==> config.mk <==
export PLATFORM = asap7
export DESIGN_NAME = conv_mac_ctrl
export DESIGN_NICKNAME = d
export VERILOG_FILES = /design/src/rtl/conv_mac_ctrl.sv
export SDC_FILE = /design/constraint.sdc
export NUM_CORES = 1
export LEC_CHECK = 0
export BUFFER_PORTS_ARGS = -buffer_cell BUFx4_ASAP7_75t_R
export CORE_MARGIN = 0.75
export CORE_UTILIZATION = 60
export CORNER = TC
export CTS_CLUSTER_SIZE = 40
export DETAILED_ROUTE_END_ITERATION = 10
export GPL_TIMING_DRIVEN = 0
export PLACE_DENSITY = 0.84
export SYNTH_ARGS = -nofsm -noshare
export SYNTH_HDL_FRONTEND = slang
export SYNTH_SLANG_ARGS = --single-unit
==> constraint.sdc <==
# times in ps, capacitances in fF
create_clock -name clk -period 1480 [get_ports clk]
set_clock_uncertainty 15 [all_clocks]
set_input_delay 222 -clock clk [delete_from_list [all_inputs] [get_ports clk]]
set_output_delay 222 -clock clk [all_outputs]
set_load 0.5 [all_outputs]
==> src/rtl/conv_mac_ctrl.sv <==
// Compute stage of the 1-D convolution engine: reads the X and F memories,
// accumulates valid-mode outputs y[n] = sum x[n+k]*f[k], streams them out.
module conv_mac_ctrl #(
  parameter int DATA_N    = 8,
  parameter int LG_DATA_N = 3,
  parameter int FILT_N    = 4,
  parameter int LG_FILT_N = 2,
  parameter int IN_W      = 8,
  parameter int OUT_W     = 18
) (
  input  logic                    clk,
  input  logic                    reset,
  input  logic                    done_x,
  input  logic                    done_f,
  output logic                    mem_wr_state,
  output logic                    mem_wr_done,
  output logic [LG_DATA_N-1:0]    rd_addr_x,
  input  logic [IN_W-1:0]         rd_data_x,
  output logic [LG_FILT_N-1:0]    rd_addr_f,
  input  logic [IN_W-1:0]         rd_data_f,
  output logic signed [OUT_W-1:0] m_data_y,
  output logic                    m_valid_y,
  input  logic                    m_ready_y
);

  typedef enum logic [1:0] {
    LOAD = 2'd0,
    MAC  = 2'd1,
    OUT  = 2'd2,
    DONE = 2'd3
  } state_t;

  state_t state, state_next;

  logic [LG_DATA_N-1:0]    n;
  logic [LG_FILT_N-1:0]    k;
  logic                    issue_done;
  logic                    acc_en;
  logic signed [OUT_W-1:0] acc;
  logic signed [2*IN_W-1:0] prod;

  logic last_tap;
  logic last_out;
  logic issue;

  assign last_tap = (k == LG_FILT_N'(FILT_N - 1));
  assign last_out = (n == LG_DATA_N'(DATA_N - FILT_N));
  assign issue    = (state == MAC) && !issue_done;
  assign prod     = $signed(rd_data_x) * $signed(rd_data_f);
  assign m_data_y = acc;

  always_ff @(posedge clk or posedge reset) begin
    if (reset) state <= LOAD;
    else       state <= state_next;
  end

  always_comb begin
    state_next   = state;
    mem_wr_state = 1'b0;
    mem_wr_done  = 1'b0;
    m_valid_y    = 1'b0;
    rd_addr_x    = '0;
    rd_addr_f    = '0;
    case (state)
      LOAD: begin
        mem_wr_state = 1'b1;
        if (done_x && done_f) state_next = MAC;
      end
      MAC: begin
        rd_addr_x = n + LG_DATA_N'(k);
        rd_addr_f = k;
        // issue_done marks the drain cycle, where the last tap is accumulated
        if (issue_done) state_next = OUT;
      end
      OUT: begin
        m_valid_y = 1'b1;
        if (m_ready_y) state_next = last_out ? DONE : MAC;
      end
      DONE: begin
        mem_wr_done = 1'b1;
        state_next  = LOAD;
      end
      default: state_next = LOAD;
    endcase
  end

  always_ff @(posedge clk or posedge reset) begin
    if (reset) begin
      n          <= '0;
      k          <= '0;
      issue_done <= 1'b0;
      acc_en     <= 1'b0;
      acc        <= '0;
    end else begin
      acc_en <= issue;
      case (state)
        LOAD: begin
          if (done_x && done_f) begin
            n          <= '0;
            k          <= '0;
            issue_done <= 1'b0;
            acc        <= '0;
          end
        end
        MAC: begin
          if (acc_en)
            acc <= acc + {{(OUT_W - 2*IN_W){prod[2*IN_W-1]}}, prod};
          if (!issue_done) begin
            if (last_tap) issue_done <= 1'b1;
            else          k          <= k + 1'b1;
          end
        end
        OUT: begin
          if (m_ready_y && !last_out) begin
            n          <= n + 1'b1;
            k          <= '0;
            issue_done <= 1'b0;
            acc        <= '0;
          end
        end
        DONE: begin
          n <= '0;
        end
        default: ;
      endcase
    end
  end

endmodule

# Word-level counts from Yosys, hierarchy flattened
# Index checks and enable logic that the tools add are counted.
[totals]
ramBits = 0
elab_cells = 63
latch_bits = 0
romBits = 0
ff_bits = 27
memories = 0
output_inout_bits = 26
[op_classes]
mux = 27
mul = 1
n_eq_ne = 12
reduce_logical = 13
bitwise_logic = 0
add_sub_neg = 4
n_shift = 0
div_mod_pow = 0
magnitude_cmp = 0
[op_table]
columns = ["cell", "n"]
rows = [
  ["$mux W18", 3],
  ["$pmux W18 S3", 1],
  ["$add A18 B18 Y18", 1],
  ["$mux W2", 9],
  ["$mul A8 B8 Y16", 1],
  ["$ne A2 B2 Y1 const B", 7],
  ["$mux W3", 3],
  ["$pmux W3 S3", 1],
  ["$reduce_and A3 Y1", 3],
  ["$pmux W2 S4", 1],
  ["$mux W1", 7],
  ["$eq A2 B2 Y1 const B", 3],
  ["$pmux W2 S3", 1],
  ["$reduce_bool A3 Y1", 2],
  ["$reduce_and A5 Y1", 1],
  ["$reduce_and A4 Y1", 1],
  ["$add A3 B1 Y3 const B", 1],
  ["$add A3 B2 Y3", 1],
  ["$eq A3 B3 Y1 const B", 1],
  ["$logic_and A1 B1 Y1", 3],
  ["$pmux W1 S3", 1],
  ["$add A2 B1 Y2 const B", 1],
  ["$eq A2 B1 Y1 const B", 1],
  ["$logic_not A1 Y1", 2],
  ["$logic_not A2 Y1", 1],
]

# Depth between registers and ports, before layout
[logic_depth]
ltp_word = 5
depth_mapped = 22

# Worst setup path before layout
# OpenSTA, ideal clock, no wires.
[synth_timing]
kind = "input -> register"
from = "input port rd_data_f[0]"
to = "register acc[16] (netlist: m_data_y[16])"
path_slack_ps = 499.3
arrival_ps = 943.3
path_buffers = 2
cell_stages = 20
t_required_ps = 1442.5
path_cell_list = "BUFx6f BUFx2 NAND2x1 XNOR2x2 FAx1 XOR2x2 FAx1 INVx1 FAx1 INVx1 FAx1 XNOR2x2 AO21x1 OR5x1 AO222x2 AO21x1 AO21x1 AND5x1 OR4x1 NAND2x1"
[synth_via]
elab_chain_cells = 4
[synth_rtl]
columns = ["item", "line", "text"]
rows = [
  ["from (decl)", "20", "input logic [IN_W-1:0] rd_data_f,"],
  ["$mul A8 B8 Y16", "49", "assign prod = $signed(rd_data_x) * $signed(rd_data_f);"],
  ["$add A18 B18 Y18", "107", "acc <= acc + {{(OUT_W - 2*IN_W){prod[2*IN_W-1]}}, prod};"],
  ["$mux W18", "106", "if (acc_en)"],
  ["$pmux W18 S3", "96", "case (state)"],
  ["to (signal assigned)", "107", ""],
  ["to (decl)", "39", "logic signed [OUT_W-1:0] acc;"],
]
# Every way passes these cells. The select of a mux whose other input is x is not followed.
# A chain may end at the register's enable or synchronous reset.

# Worst setup path after layout
[layout_timing]
from = "input port rd_data_f[4]"
to = "register acc[16] (netlist: m_data_y[16])"
# The elaborated chain is that of the path after synthesis.

==> run_results.csv <==
group,metric,value,unit
detailed_routing,drt_iter0_markers,63,
run_status,status,"completed",
clock_network,tritoncts,"done",
timing,final_min_period_over_clock_period,67.80,%
critical_path,critical_path_cell_count,21,
clock_network,cts.root.buffer_cell,"BUFx4",
clock_network,worstSkewPairLatency,56,ps
finish,finish.cell_count_without_fillers,726,
timing,timing.final.max_slew_violations,0,
critical_path,worstSetupPathType,"in -> reg",
critical_path,critPathRequiredTime,1504,ps
clock_network,holdBufCountCts,0,
synth,synthArstFlopShare,100.0,%
finish,areaGrowthSynthToFinish,11.05,%
timing,worst-slew-pin-transition,240.2,ps
finish,final_cell_area,77.24,sq um
job,max_cap_viol_count,0,
detailed_routing,drcViolationCount,0,
die,design.die.area,150.5,sq um
placement,dp_hpwl,1028,um
critical_path,critical_path_peak_fanout,10,
global_routing,grt_util_m4,1.623,%
finish,final_net_count,719,
clock_network,h_tree_depth,1,
timing,max_freq,996.5,MHz
die,floorplan.core_area,113.2,sq um
critical_path,worst_endpoint_data_arrival_time,1028,ps
critical_path,crit_buf_inv,5,
placement,gpl.final_weighted_congestion,0.5565,
worst_hold_path,hold_path.class,"reg -> reg",
detailed_routing,avg_wl_per_cell,1.657,um
global_routing,globalRoutem3Util,22.83,%
synth,synth_cell_types,44,
clock_network,cts_buffer_depth,2,
placement,buffers_added_on_ports,38,
synth,syn_inst,580,
synth,synth-main-ff-cell,"DFFASRHQNx1",
power_and_ir_drop,power.static_leakage,55.69,nW
global_routing,first_pass_grt_wire_length,2077,um
global_routing,grt-ovfl-total,0,
critical_path,crit_path_cell_trace,"BUFx4 -> BUFx2 -> AND2x2 -> FAx1 -> INVx1 -> FAx1 -> XOR2x2 -> FAx1 -> INVx1 -> FAx1 -> INVx1 -> FAx1 -> XNOR2x2 -> AO21x1 -> OR5x1 -> AO222x2 -> AO21x1 -> AO21x1 -> AND5x1 -> OR4x1 -> NAND2x1",
synth,synth_top_area_share,14.71,%
clock_network,post_cts_resize_count,0,
die,placement_rows,39,
clock_network,numCtsBuffers,3,
detailed_routing,ant_nets,0,
critical_path,path_delay_family,"adder cells",
timing,timing.final.setup_violations,0,
detailed_routing,num_vias,5030,
clock_network,tritoncts_num_sinks,27,
critical_path,crit_path_frequent_cell,"FAx1",
power_and_ir_drop,worst_ir_drop_vdd,2.801,mV
timing,rsz_0062_raised_after_global_routing,"false",
power_and_ir_drop,p_per_area,5022,mW/mm^2
die,die_height,12.27,um
critical_path,end_of_the_critical_path,"m_data_y[16]",
clock_network,postCtsSetupRepairBufs,0,
timing,layout_min_cycle_time,1003,ps
synth,synthesis.yosys.warnings,1,
finish,num_antenna_cells,0,
critical_path,critical_path.startpoint_type,"input port",
timing,setup_tns,0,ps
critical_path,r2r_start,"m_data_y[0]",
synth,synthTopCellsByArea,"DFFASRHQNx1 15%, FAx1 14%, XNOR2x2 10%",
synth,synth_sequential_area_ratio,14.71,%
critical_path,critical-path-slowest-cell,"FAx1",
placement,placed_cells,722,
critical_path,end_kind,"flip-flop",
critical_path,crit-reg2reg-capture,"m_data_y[16]",
timing,final_hold_viol_count,0,
finish,final_layout_size_suffix_gt1_share,39.66,%
critical_path,reg2reg_slack,943,ps
placement,placedInstanceArea,76.85,sq um
worst_hold_path,min_from,"k[1]",
critical_path,crit_path_max_incr_delay,104,ps
global_routing,maximum_number_of_pins_on_one_net_before_global_route_repair,28,
global_routing,globalRoute.busiestLayer,"M3",
clock_network,clk_pin_slew_worst_paths,30,ps
global_routing,first_global_vias,4876,
detailed_routing,firstDrtPassIters,2,
critical_path,ff2ff_path_depth,13,
synth,synthesis.area_per_instance,0.1199,sq um
die,floorplan.initialDensity,61.47,%
synth,mappedNetlistArea,69.56,sq um
critical_path,setup.worst_path.start,"rd_data_f[4]",
synth,synth_top_area_cell,"DFFASRHQNx1",
die,floorplan.io_pins,47,
global_routing,grtUsagem2,22.82,%
detailed_routing,routed_wl,1203,um
timing,slew_headroom,24.93,%
synth,synth-seq-cells,27,
die,die_width,12.27,um
detailed_routing,route.detailed.vias_per_inst,6.928,
global_routing,global_route_total_usage_across_every_layer,10.04,%
Yosys cell counts (all sizes together) (4+ instances only):
| cell type | number |
|---|---|
| AND2 | 63 |
| AND3 | 17 |
| AND4 | 13 |
| AO21 | 32 |
| AO32 | 6 |
| AOI21 | 9 |
| BUF | 29 |
| DFFASRHQN | 27 |
| FA | 49 |
| INV | 96 |
| MAJ | 14 |
| NAND2 | 36 |
| NOR2 | 20 |
| OA21 | 7 |
| OA211 | 11 |
| OA22 | 4 |
| OAI21 | 17 |
| OR2 | 14 |
| OR3 | 16 |
| XNOR2 | 47 |
| XOR2 | 17 |
worst min path at each step:
stage / end / cells after the start
2_1_floorplan: k[1] / 1
3_3_place_gp: k[1] / 1
3_5_place_dp: k[1] / 1
4_1_cts: k[1] / 1
5_1_grt: k[1] / 1
6_report: k[1] / 1
cells by family (layout without fill, tap and decap cells):
group                      Yosys count  in the layout  synth area share, %
DFF                                 27             27                14.71
AOI/OAI and AO/OA                  110            110                19.07
other                                1             27              0.06288
buffers and inverters              125            167                9.306
adders and majority gates           63             63                17.02
xor gates and xnor gates            64             64                14.82
and+or+nand+nor                    190            190                25.01
through the flow:
step	power [mW]	hold WS, ps	utilization [%]	setup WS (ps)
after floorplan	0.3392	41.19	-	499.3
after global placement	0.3710	43.09	67.92	427.1
after detailed placement	0.3764	43.86	67.92	407.4
after CTS	0.3881	42.71	68.26	471.3
after global routing	0.4046	45.47	68.26	443.5
final	0.3879	42.27	68.26	476.5
registers in the layout, summed over array words and instances (netlist names):
signal      flops
n               3
k               2
issue_done      1
state           2
acc_en          1
m_data_y       18
metal layers:
| metal | up-vias | wire length, um |
|---|---|---|
| M1 | 1890 | - |
| M6 | 0 | 0 |
| M3 | 271 | 669 |
| M5 | 0 | 17 |
| M2 | 2838 | 409 |
| M7 | - | 0 |
| M4 | 31 | 107 |
cell usage in the layout, fill, tap and decap left out, drive strengths merged, types with 2 or more instances in the layout:
cell and instances:
OR2 14, FA 49, AND4 13, OAI21 17, OR3 16, TIEHI 27
AND5 3, OR4 2, AO22 3, OA211 11, AO221 3, NAND2 36
NOR2 20, OA22 4, AND3 17, OAI22 3, NAND3 2, NOR3 3
AO32 6, OA21 7, AOI21 9, OA222 3, OA31 2, XNOR2 47
AO21 32, INV 97, DFFASRHQN 27, AO31 2, BUF 70, XOR2 17
MAJ 14, AND2 63, AOI211 3
where the power goes:
group | total (mW) | leakage (nW) | switching, mW | internal [mW]
registers | 0.0364 | 4.17 | 0.00795 | 0.0285
logic | 0.340 | 51.1 | 0.166 | 0.174
clock network | 0.0111 | 0.460 | 0.00708 | 0.00405
cell type report:
| cell class | count | area, sq um |
|---|---|---|
| clock buffers | 3 | 0.3062 |
| flip-flops and latches | 27 | 10.24 |
| repair buffers | 38 | 3.878 |
| clock inverters | 1 | 0.08748 |
| plain buffers | 29 | 2.274 |
| well taps | 78 | 2.274 |
| multi-input cells | 427 | 52.81 |
| inverters | 96 | 4.199 |
| fillers | 608 | 35.91 |
| tie cells | 27 | 1.181 |
No activity file was read; power rests on OpenSTA's default activity.
